$ cat src/rtl/demux_dispatch.sv
// Round-robin dispatcher feeding a demux: holds one word, picks the next free
// channel starting at ptr, and strobes d/sel for one cycle per delivered word.
module demux_dispatch #(
  parameter int dwidth = 1,
  parameter int swidth = 1,
  parameter int cwidth = 16
) (
  input  logic                 clk,
  input  logic                 rst_n,
  input  logic [dwidth-1:0]    in_data,
  input  logic                 in_valid,
  output logic                 in_ready,
  input  logic [2**swidth-1:0] busy,
  output logic [dwidth-1:0]    d,
  output logic [swidth-1:0]    sel,
  output logic                 out_valid,
  output logic [cwidth-1:0]    sent_cnt,
  output logic [cwidth-1:0]    stall_cnt
);

  localparam int seln = 2**swidth;

  typedef enum logic [1:0] {EMPTY, HOLD, SEND} state_t;

  state_t            state;
  logic [dwidth-1:0] hold_data;
  logic [swidth-1:0] ptr;
  logic              found;
  logic [swidth-1:0] chan;
  logic [swidth-1:0] idx;

  assign in_ready = (state != HOLD);

  // Walk offsets from the far end back toward ptr so the closest free channel wins.
  always_comb begin
    found = 1'b0;
    chan  = ptr;
    idx   = ptr;
    for (int i = seln - 1; i >= 0; i--) begin
      idx = ptr + swidth'(i);
      if (!busy[idx]) begin
        found = 1'b1;
        chan  = idx;
      end
    end
  end

  always_ff @(posedge clk) begin
    if (!rst_n) begin
      state     <= EMPTY;
      ptr       <= '0;
      hold_data <= '0;
      d         <= '0;
      sel       <= '0;
      out_valid <= 1'b0;
      sent_cnt  <= '0;
      stall_cnt <= '0;
    end else begin
      case (state)
        EMPTY: begin
          if (in_valid) begin
            hold_data <= in_data;
            state     <= HOLD;
          end
        end
        HOLD: begin
          if (found) begin
            sel       <= chan;
            d         <= hold_data;
            out_valid <= 1'b1;
            ptr       <= chan + swidth'(1);
            state     <= SEND;
          end else if (stall_cnt != '1) begin
            stall_cnt <= stall_cnt + cwidth'(1);
          end
        end
        SEND: begin
          // Every SEND lasts one cycle, so the edge leaving it counts the word.
          d         <= '0;
          out_valid <= 1'b0;
          sent_cnt  <= sent_cnt + cwidth'(1);
          if (in_valid) begin
            hold_data <= in_data;
            state     <= HOLD;
          end else begin
            state <= EMPTY;
          end
        end
        default: state <= EMPTY;
      endcase
    end
  end

endmodule

$ cat config.mk
export PLATFORM = asap7
export DESIGN_NAME = demux_dispatch
export DESIGN_NICKNAME = d
export VERILOG_FILES = /design/src/rtl/demux_dispatch.sv
export SDC_FILE = /design/constraint.sdc
export NUM_CORES = 1
export LEC_CHECK = 0
export BUFFER_PORTS_ARGS = -buffer_cell BUFx2_ASAP7_75t_R
export CAP_MARGIN = 20
export CELL_PAD_IN_SITES_DETAIL_PLACEMENT = 1
export CELL_PAD_IN_SITES_GLOBAL_PLACEMENT = 2
export CORE_ASPECT_RATIO = 1.2
export CORE_MARGIN = 1
export CORE_UTILIZATION = 38
export CORNER = TC
export CTS_CLUSTER_SIZE = 20
export DETAILED_ROUTE_END_ITERATION = 8
export PLACE_DENSITY = 0.87
export RECOVER_POWER = 50
export SLEW_MARGIN = 20
export SYNTH_ARGS = -nofsm -noshare
export SYNTH_HDL_FRONTEND = slang
export SYNTH_SLANG_ARGS = --single-unit
$ cat constraint.sdc
# times in ps, capacitances in fF
create_clock -name clk -period 660 [get_ports clk]
set_input_delay 99 -clock clk [delete_from_list [all_inputs] [get_ports clk]]
set_output_delay 99 -clock clk [all_outputs]
set_load 5 [all_outputs]
======== Yosys cells after proc, flatten, opt, wreduce, memory -nomap -nowiden ========
Index checks and enable logic that the tools add are counted.
operators by class
  multiply operators ...................... 0
  bitwise logic cells ..................... 1
  divide/modulo/power cells ............... 0
  reduce and logical (&&, ||, !) cells .... 8
  $add $sub $neg .......................... 4
  equality and inequality tests ........... 6
  $lt $le $gt $ge ......................... 2
  shifts and indexed selects .............. 0
  mux-type cells .......................... 16
operators with widths
  cell                                                                           count
  16-bit by 1-bit adder with 16-bit output (second input constant)               2
  16-bit != test (second input constant)                                         1
  1-bit two-way mux                                                              11
  2-bit AND reduction                                                            4
  2-bit one-hot mux with 3 select lines                                          1
  1-bit by 2-bit less-than comparator with 1-bit output (second input constant)  2
  2-bit two-way mux                                                              2
  2-bit != test (second input constant)                                          2
  1-bit one-hot mux with 2 select lines                                          2
  3-bit AND reduction                                                            1
  1-bit adder (second input constant)                                            2
  2-bit by 1-bit equality test with 1-bit output (second input constant)         1
  2-bit equality test (second input constant)                                    1
  2-bit zero test                                                                1
  2-bit by 1-bit != test with 1-bit output (second input constant)               1
  2-bit nonzero test                                                             1
  2-bit OR reduction                                                             1
  1-bit inverter                                                                 1
word-level totals
  latch bits .............................. 0
  memory bits (writable) .................. 0
  register bits after elaboration ......... 39
  memories ................................ 0
  bits in read-only memories .............. 0

======== Longest topological paths before layout ========
Gate-level depths: netlist of run 1.
  depth after elaboration ................. 7
  mapped depth ............................ 6
  gate-level depth less buffers ........... 5

======== Worst setup path before layout of run 1 ========
No wires, ideal clock.
  path kind ............................... register -> register
  start point ............................. register state[0]
  end point ............................... register sent_cnt[15]
  data arrival time ....................... 264.4 ps
  period minus slack after synthesis ...... 284.6 ps
  cell stages (with the launch flop) ...... 7
  library setup time ...................... 20.2 ps
  buffers on the path ..................... 1
  path slack .............................. 375.4 ps
  path through ............................ DFFHQNx1 INVx2 OR5x1 BUFx6f OR5x1 OAI21x1 AND3x2
on the way
  word-level cells in the longest chain between the ends .. 1
ends and longest elaborated chain
  item                      RTL line  source
  start: declaration        25        state_t state;
  start signal: assignment  50        state <= EMPTY;
  start signal: assignment  63        state <= HOLD;
  start signal: assignment  72        state <= SEND;
  2-bit equality test       59        case (state)
  end signal: assignment    81        sent_cnt <= sent_cnt + cwidth'(1);
  end: declaration          17        output logic [cwidth-1:0] sent_cnt,
Every way passes these cells.
A chain may end at the register's enable or synchronous reset.

======== Final worst setup path of run 1 ========
  start point ............................. register state[0]
  end point ............................... output port in_ready
on the way
  word-level cells in the longest chain between the ends .. 1
ends and longest elaborated chain
  item                                      RTL line  source
  2-bit by 1-bit != test with 1-bit output  32        assign in_ready = (state != HOLD);
  end: declaration                          12        output logic in_ready,
Every way passes these cells.

==> out/metrics.yaml, run 1 <==
run_status:
  outcome: "finished, final reports clean"
clocking:
  post-cts-setup-buffers: 0
  cts_tree: "built"
  ctsHoldBuffers: 0
  cts_num_sinks: 39
  path_clk_slew_ps: 38
  cts_inserted_buffers: 5
  root_buffer: "BUFx2"
  clockBufferDepth: 2
  cts_resized: 0
  clk_latency_ps: 54
  cts_htree_levels: 2
cells_and_area:
  final_cell_mix: "BUFx2, INVx1, DFFHQNx1"
  area_growth_pct: 19.6
  layout_commonest_cell: "BUFx2"
  finalNetCount: 258
  layout-drive-gt1-share: 0.368
  final_area_um2: 31.8
  fillerInstances: 474
  antenna_cells: 0
critical_path:
  critPathMaxFanout: 6
  ff2ff_setup_slack_ps: 341
  crit_cells: 3
  r2r_start: "state[0]"
  cp-end-kind: "output port"
  critPathKind: "register to output port"
  worstSetupEndpoint: "in_ready"
  required_ps: 561
  arrival_ps: 225
  crit_path_max_incr_delay_ps: 76
  cp.buffers_inverters: 2
  r2r-end: "sent_cnt[15]"
  crit_family: "flip-flops"
  slowest_stage: "DFFHQNx1"
  path_cells: "INVx1, NAND2x1, BUFx2"
  cp-start-kind: "register"
  r2r_cells: 5
  cp-startpoint: "state[0]"
worst_hold_path:
  hold_path_class: "register to register"
routing:
  drt_wl_total_um: 458
  post_drt_wl_per_cell_um: 1.44
  dr_wl_m4_um: 33
  wl_m3_um: 223
  wl_m2_um: 184
  maxUsedRoutingLayer: "M5"
  first_iter_violations: 22
  drtAntennaViolNets: 0
  drcViolationCount: 0
  first_pass_iters: 2
  vias: 1812
  viasPerCell: 5.68
timing:
  fin_ws_ps: 336
  timing.fmax_mhz: 3080
  worst_pin_slew_ps: 132
  period_minus_slack_ps: 324
  rsz0062_at_grt: "false"
  period_share: 0.491
  slew_headroom: 0.588
  hold_ws_ps: 65.8
  hold_viol_final: 0
  fin_worst_skew_ps: 5.26
  setup_viol: 0
  slew_viol_final: 0
  fin_tns_setup_ps: 0
grt:
  grt_pass1_wl_um: 785
  grt_max_degree: 38
  grt_pass1_vias: 1856
  grt_overflow_total: 0
  track_usage: 0.0568
logic_synthesis:
  post_synth_num_cell_types: 25
  netlist_area_um2: 26.6
  avgSynthCellArea_um2: 0.127
  netlist_instances: 209
  seq_area_frac_synth: 0.428
  ys.warnings.count: 1
  synth_nets: 215
  ys_ff_latch: 39
floorplan:
  pin_count: 42
  die-area_um2: 108
  initial_core_util: 0.395
  rows: 33
  die_x_um: 9.64
  die_y_um: 11.2
  core_area_um2: 67.4
power:
  powerDensity_mw_per_mm2: 3730
  peakVddDrop_uv: 835
  power_uw: 119
  p_leak_uw: 0.0304
placement:
  portBuffers: 41
  dpl_cell_area_um2: 31.1
  place_congestion: 0.523
  place_ws_ps: 346
  dp_hpwl_um: 361
run:
  cap_violations: 0
[layout make-up]
type | count | area (µm²) | area share
Multi-Input combinational cell | 124 | 13.0 | 0.408
Tap cell | 66 | 1.92 | 0.0605
Sequential cell | 39 | 11.4 | 0.357
Inverter | 41 | 1.79 | 0.0564
Timing Repair Buffer | 41 | 2.99 | 0.0940
Clock buffer | 7 | 0.685 | 0.0215
Clock inverter | 1 | 0.0729 | 0.00229
[registers in the layout, summed over array words and instances, names as in the netlist]
| name | flops |
|---|---|
| sent_cnt | 16 |
| out_valid | 1 |
| state | 2 |
| ptr | 1 |
| hold_data | 1 |
| sel | 1 |
| stall_cnt | 16 |
| d | 1 |
[tightest hold or removal path, cell delays in order, from the launching register on]
cell and delay [ps]:
DFFHQNx1 57, OR3x1 19, AOI21x1 10
[logic make-up after synthesis]
group / count (synthesis) / synth area share
XOR/XNOR: 12 / 0.0735
AO/OA/AOI/OAI: 24 / 0.103
flip-flops: 39 / 0.428
AND/OR/NAND/NOR: 88 / 0.311
buffers and inverters: 46 / 0.0844
[metrics by stage]
stage / utilization / cells
after floorplan: - / 209
after global placement: 0.461 / 311
after detailed placement: 0.461 / 311
after CTS: 0.473 / 319
after global routing: 0.472 / 319
final: 0.472 / 319
[cell usage after synthesis (all sizes together)]
cell type  count  share of area
INV           41          0.068
DFFHQN        39           0.43
AND3          18          0.060
AND2          16          0.053
OR3           13          0.043
XNOR2         12          0.073
NAND2         11          0.036
OAI21         11          0.048
OR4            8          0.032
OR2            7          0.023
OR5            6          0.026
BUF            5          0.016
NOR2           4          0.013
OA211          4          0.018
OA21           4          0.015
NOR3           3          0.018
AND4           2         0.0077
AO21           2         0.0066
AOI21          2         0.0088
AOI211         1         0.0066
[worst min path at each step]
stage	from	to	slack, ps	cells past startpoint
after floorplan	d	d	64	2
after global placement	d	d	66	2
after detailed placement	d	d	68	2
after CTS	d	d	67	2
after global routing	in_data	hold_data	66	2
final	d	d	66	2
[report_power, final]
group	internal (µW)	total [µW]	switching, µW	leakage (µW)
Combinational	2.44	6.61	4.15	0.0210
Sequential	70.4	71.3	0.890	0.00856
Clock	17.4	40.8	23.4	0.000861
[metal layers]
metal | global-route usage | up-vias
M1 | - | 765
M2 | 0.119 | 954
M3 | 0.111 | 68
M4 | 0.0274 | 25
M5 | 0.0201 | 0
M6 | 0 | 0
M7 | 0 | -
Note: power is estimated with default switching activity, not from simulation.
==> inputs of run 2 (changes only) <==
- ABC_AREA: unset -> 1
- CORE_UTILIZATION: 38 -> 36
- PLACE_DENSITY: 0.87 -> 0.83
- clock period: 660 -> 330 ps (I/O delays scaled with it)
==> out/metrics.yaml, run 2 <==
critical_path:
  cp-end-kind: "register"
  required_ps: 369  # -192 ps
  path_cells: "NOR2x2, NAND2x1, NOR2x2, AOI21x1, BUFx3, OAI21x1, AOI21x1"
  critPathMaxFanout: 7  # +1
  r2r_start: "stall_cnt[9]"
  critPathKind: "register to register"
  crit_path_max_incr_delay_ps: 83  # +7 ps
  cp-startpoint: "stall_cnt[9]"
  cp-start-kind: "register"
  arrival_ps: 307  # +82 ps
  slowest_stage: "DFFHQNx1"
grt:
  grt_pass1_vias: 2454  # +32%
  m2_usage: 0.124  # +0.00464
  grt_max_degree: 21  # -45%
  grtUsagem4: 0.0174  # -0.00994
  track_usage: 0.0597  # +0.00292
  grt.busiest_layer: "M3"
  grt_overflow_total: 0  # unchanged
  grt_pass1_wl_mm: 1.07  # +36%
  global_route.usage.m3: 0.127  # +0.0161
placement:
  portBuffers: 41  # unchanged
  place_congestion: 0.515  # -1.5%
  dp_hpwl_um: 520  # +44%
  dpl_cell_area_um2: 38.8  # +25%
cells_and_area:
  fin_util: 0.440  # -0.0321
  seqCellArea_um2: 11.4  # unchanged
  finalNetCount: 342  # +33%
  reg_top3: "sent_cnt: 16 flops, stall_cnt: 16 flops, state: 2 flops"
  antenna_cells: 0  # unchanged
  layout-drive-gt1-share: 0.258  # -0.109
  multiInputGateArea_um2: 19.5  # +50%
  area_growth_pct: 17.6
  final_cell_mix: "NOR2x1, INVx1, BUFx2"
  final_area_um2: 39.5  # +24%
  layout_commonest_cell: "NOR2x1"
  fillerInstances: 662  # +40%
floorplan:
  rows: 38  # +15%
  pin_count: 42  # unchanged
  die-area_um2: 136  # +27%
  core_area_um2: 89.8  # +33%
  die_x_um: 10.8  # +12%
  die_y_um: 12.6  # +13%
  initial_core_util: 0.374  # -0.0204
logic_synthesis:
  ys_ff_latch: 39  # unchanged
  netlist_area_um2: 33.6  # +26%
  ys.warnings.count: 1  # unchanged
  synth_ff_type: "DFFHQNx1"
  synth_top_cell_by_area: "DFFHQNx1"
  post_synth_num_cell_types: 23  # -8.0%
  ys_async_sr_fraction: 0  # unchanged
  synthTopCellsByArea: "DFFHQNx1, NOR2x1, AOI21x1, NAND2x1, INVx1"
  avgSynthCellArea_um2: 0.117  # -8.3%
  post-synth-top-area-fraction: 0.338  # -0.0892
  synth_nets: 294  # +37%
  netlist_instances: 288  # +38%
  synth_commonest_cells: "NOR2x1, INVx1, DFFHQNx1"
  seq_area_frac_synth: 0.338  # -0.0892
  yosysMostFrequentCell: "NOR2x1"
clocking:
  clockBufferDepth: 2  # unchanged
  post-cts-setup-buffers: 0  # unchanged
  ctsHoldBuffers: 0  # unchanged
  cts_num_sinks: 39  # unchanged
  cts_htree_levels: 2  # unchanged
  path_clk_slew_ps: 40  # +2 ps
  cts_tree: "built"
  clk_latency_ps: 55  # about the same
  cts_inserted_buffers: 5  # unchanged
  cts_resized: 0  # unchanged
  root_buffer: "BUFx2"
routing:
  drtAntennaViolNets: 0  # unchanged
  wl_m2_um: 254  # +38%
  drt_wl_total_um: 632  # +38%
  vias: 2327  # +28%
  dr_wl_m4_um: 30  # -9.1%
  drcViolationCount: 0  # unchanged
  viasPerCell: 5.63  # -0.81%
  first_iter_violations: 53  # +140%
  post_drt_wl_per_cell_um: 1.53  # +6.6%
  first_pass_iters: 2  # unchanged
  wl_m3_um: 325  # +46%
timing:
  slew_headroom: 0.624  # +0.0355
  timing.fmax_mhz: 3740
  setup_viol: 0  # unchanged
  fin_worst_skew_ps: 5.66  # +0.400 ps
  period_share: 0.811
  worst_pin_slew_ps: 120  # -11.3 ps
  hold_viol_final: 0  # unchanged
  rsz0062_at_grt: "false"
  fin_tns_setup_ps: 0  # unchanged
  period_minus_slack_ps: 268
  slew_viol_final: 0  # unchanged
power:
  p_leak_uw: 0.0334  # +9.8%
  peakVddDrop_uv: 2010  # +140%
  powerDensity_mw_per_mm2: 6220  # +67%
  power_uw: 246  # +110%
run_status:
  outcome: "finished, final reports clean"
worst_hold_path:
  hold_path_class: "primary input to register"
  min_from: "in_data"
run:
  cap_violations: 0  # unchanged
[run 2: cell count changes after synthesis, sizes merged, moves of 6 or more]
cell   previous run  this run
OR4               8         0
INV              41        49
AOI21             2        30
AO21              2        17
OR3              13         1
OR5               6         0
AND2             16         8
OR2               7         1
XNOR2            12         0
NOR2              4        54
AND3             18        10
NAND2            11        39
[run 2: path summary, 6_finish.rpt]
check                   to  slack (ps)  depth (start not counted)
max          stall_cnt[10]          62                          7
min              hold_data          12                          2
max reg2reg  stall_cnt[10]          62                          7
min reg2reg  stall_cnt[15]          57                          1
[run 2: logic make-up (layout without fill, tap and decap cells)]
family,Yosys count,count (layout),synth area share
AO/OA/AOI/OAI,72,72,0.231
XOR/XNOR,3,3,0.0143
buffers and inverters,55,104,0.0811
flip-flops,39,39,0.338
AND/OR/NAND/NOR,119,119,0.335
[run 2: power breakdown]
group / internal, µW / switching (µW) / leakage, µW
Clock: 34.9 / 49.1 / 0.000861
Sequential: 141 / 1.50 / 0.00856
Combinational: 7.37 / 12.1 / 0.0239
Total: 183 / 62.8 / 0.0334
[run 2: cell type report]
class,instances,share of cell area
Clock buffer,7,0.0173
Clock inverter,1,0.00185
Tap cell,76,0.0561
Multi-Input combinational cell,194,0.494
Timing Repair Buffer,47,0.0882
Sequential cell,39,0.288
Inverter,49,0.0550
[run 2: critical path, delay by kind of cell (launching register included)]
family	cells	cell delay [ps]
compound gates	3	50
buf+inv	1	33
flops	1	83
simple gates	3	84
[run 2: stage by stage]
step                      hold WS, ps  std cells  setup WS, ps
after global routing             6.57        413          48.7
after CTS                        10.4        413          62.5
after detailed placement         59.1        405          68.2
final                            11.6        413          62.4
after floorplan                  55.8        288          62.5
after global placement           58.6        405          67.3
[run 2: layer usage]
layer / up-vias / share of wire
M7: - / 0
M2: 1231 / 0.40
M3: 74 / 0.51
M1: 998 / -
M4: 24 / 0.047
M6: 0 / 0
M5: 0 / 0.035
==> inputs of run 3 (changes only) <==
- CORE_UTILIZATION: 36 -> 32
- PLACE_DENSITY: 0.83 -> 0.78
- clock period: 330 -> 230 ps (I/O delays scaled with it)
==> out/metrics.yaml, run 3 (synthesized netlist as in run 2, its figures left out) <==
grt:
  track_usage: 0.0600  # +0.000223
  grt_pass1_wl_mm: 1.15  # +7.2%
  grt_overflow_total: 0  # unchanged
  grt_pass1_vias: 2577  # +5.0%
  grt_max_degree: 21  # unchanged
routing:
  drt_wl_total_um: 708  # +12%
  drcViolationCount: 0  # unchanged
  post_drt_wl_per_cell_um: 1.54  # +0.58%
  first_iter_violations: 26  # -51%
  vias: 2552  # +9.7%
  drtAntennaViolNets: 0  # unchanged
  viasPerCell: 5.55  # -1.5%
  first_pass_iters: 2  # unchanged
clocking:
  cts_htree_levels: 2  # unchanged
  path_clk_slew_ps: 24  # -16 ps
  root_buffer: "BUFx4"
  cts_num_sinks: 39  # unchanged
  clk_latency_ps: 57  # +2 ps
  cts_inserted_buffers: 5  # unchanged
  cts_tree: "built"
  clockBufferDepth: 2  # unchanged
cells_and_area:
  antenna_cells: 0  # unchanged
  fin_util: 0.431  # -0.00900
  layout-drive-gt1-share: 0.378  # +0.120
  finalNetCount: 383  # +12%
  fillerInstances: 710  # +7.3%
  final_cell_mix: "BUFx3, NOR2x1, INVx1"
  reg_top3: "sent_cnt: 16 flops, stall_cnt: 16 flops, state: 2 flops"
  layout_commonest_cell: "BUFx3"
  area_growth_pct: 31.9
timing:
  period_minus_slack_ps: 228  # -40.0 ps
  period_share: 0.989  # +0.178
  setup_viol: 0  # unchanged
  worst_pin_slew_ps: 105  # -15.6 ps
  hold_viol_final: 0  # unchanged
  slew_viol_final: 0  # unchanged
  rsz0062_at_grt: "true"
  timing.fmax_mhz: 4390  # +18%
  slew_headroom: 0.672  # +0.0488
  fin_worst_skew_ps: 3.32  # -2.34 ps
  fin_tns_setup_ps: 0  # unchanged
worst_hold_path:
  hold_path_class: "primary input to register"
  holdPathStages: 3  # +1
  whs_endpoint: "ptr"
  min_from: "busy[0]"
critical_path:
  required_ps: 278  # -92 ps
  critPathMaxFanout: 6  # -1
  r2r_cells: 8  # +1
  cp-start-kind: "register"
  cp-end-kind: "register"
  r2r-end: "stall_cnt[0]"
  arrival_ps: 275  # -32 ps
  critPathKind: "register to register"
  ff2ff_setup_slack_ps: 2  # -60 ps
  r2r_start: "stall_cnt[6]"
placement:
  dp_hpwl_um: 571  # +9.8%
  portBuffers: 41  # unchanged
  place_congestion: 0.508  # -1.3%
power:
  power_uw: 374  # +52%
  p_leak_uw: 0.0438  # +31%
  powerDensity_mw_per_mm2: 8440  # +36%
  peakVddDrop_uv: 2950  # +47%
run_status:
  outcome: "finished, final reports clean"
floorplan:
  rows: 41  # +7.9%
  die_y_um: 13.2  # +5.1%
  die_x_um: 11.4  # +4.9%
  initial_core_util: 0.327  # -0.0476
  die-area_um2: 150  # +10%
  core_area_um2: 103  # +15%
  pin_count: 42  # unchanged
run:
  cap_violations: 0  # unchanged
[run 3: changes by cell type in the layout (fill, tap and decap cells not counted), moves of 5 or more]
cell | previous run | this run
BUFx2 | 48 | 37
BUFx3 | 4 | 46
BUFx4 | 0 | 5
INVx1 | 48 | 42
INVx2 | 0 | 6
[run 3: worst max path at each step]
stage,end,slack [ps],from,cells past startpoint
3_5_place_dp,stall_cnt[7],3,stall_cnt[2],7
3_3_place_gp,stall_cnt[7],2,stall_cnt[2],7
4_1_cts,stall_cnt[13],0.07,stall_cnt[6],8
6_report,stall_cnt[0],2,stall_cnt[6],8
2_1_floorplan,stall_cnt[10],-30,stall_cnt[5],7
5_1_grt,stall_cnt[0],-7,stall_cnt[6],8
[run 3: critical path: stages, from the launching register on]
cell      delay, ps
DFFHQNx1         56
BUFx3            25
NOR2x2           13
NAND2x2          14
NOR2x2           18
AOI21x1          22
BUFx3            31
AOI21x1          13
OA21x2           25
[run 3: timing repair]
action / CTS / global route
gates cloned: 0 / 1
endpoints found under the setup margin: 3 / 22
hold endpoints to repair: 1 / 0
hold buffers: 1 / 0
setup buffers: 1 / 11
gates resized for setup: 4 / 16
pin swaps: 1 / 14
[run 3: final cells by class]
type,instances,area [µm²],share of cell area
Clock buffer,7,0.831,0.0187
Multi-Input combinational cell,194,20.0,0.451
Timing Repair Buffer,88,7.42,0.167
Clock inverter,1,0.0729,0.00164
Sequential cell,39,11.4,0.256
Tap cell,82,2.39,0.0539
Inverter,49,2.26,0.0510
[run 3: power by group]
| part | internal [µW] | total, µW | switching, µW |
|---|---|---|---|
| Combinational | 12.5 | 31.8 | 19.3 |
| Sequential | 203 | 205 | 1.79 |
| Clock | 67.2 | 138 | 70.5 |
[run 3: metal layers]
metal,track usage,wire (µm),up-vias
M2,0.122,268,1368
M6,0,0,0
M3,0.126,369,79
M4,0.0244,50,25
M7,0,0,-
M5,0.0198,19,0
M1,-,-,1080
[run 3: metrics by stage]
stage	instances	instance area, µm²	hold slack, ps	setup WS, ps
2_1_floorplan	288	33.9	40.8	-30.2
6_report	460	44.3	9.21	2.46
4_1_cts	448	43.0	6.53	0.0737
3_5_place_dp	438	41.8	63.6	2.54
5_1_grt	460	44.3	6.63	-7.24
3_3_place_gp	438	41.8	63.4	2.10
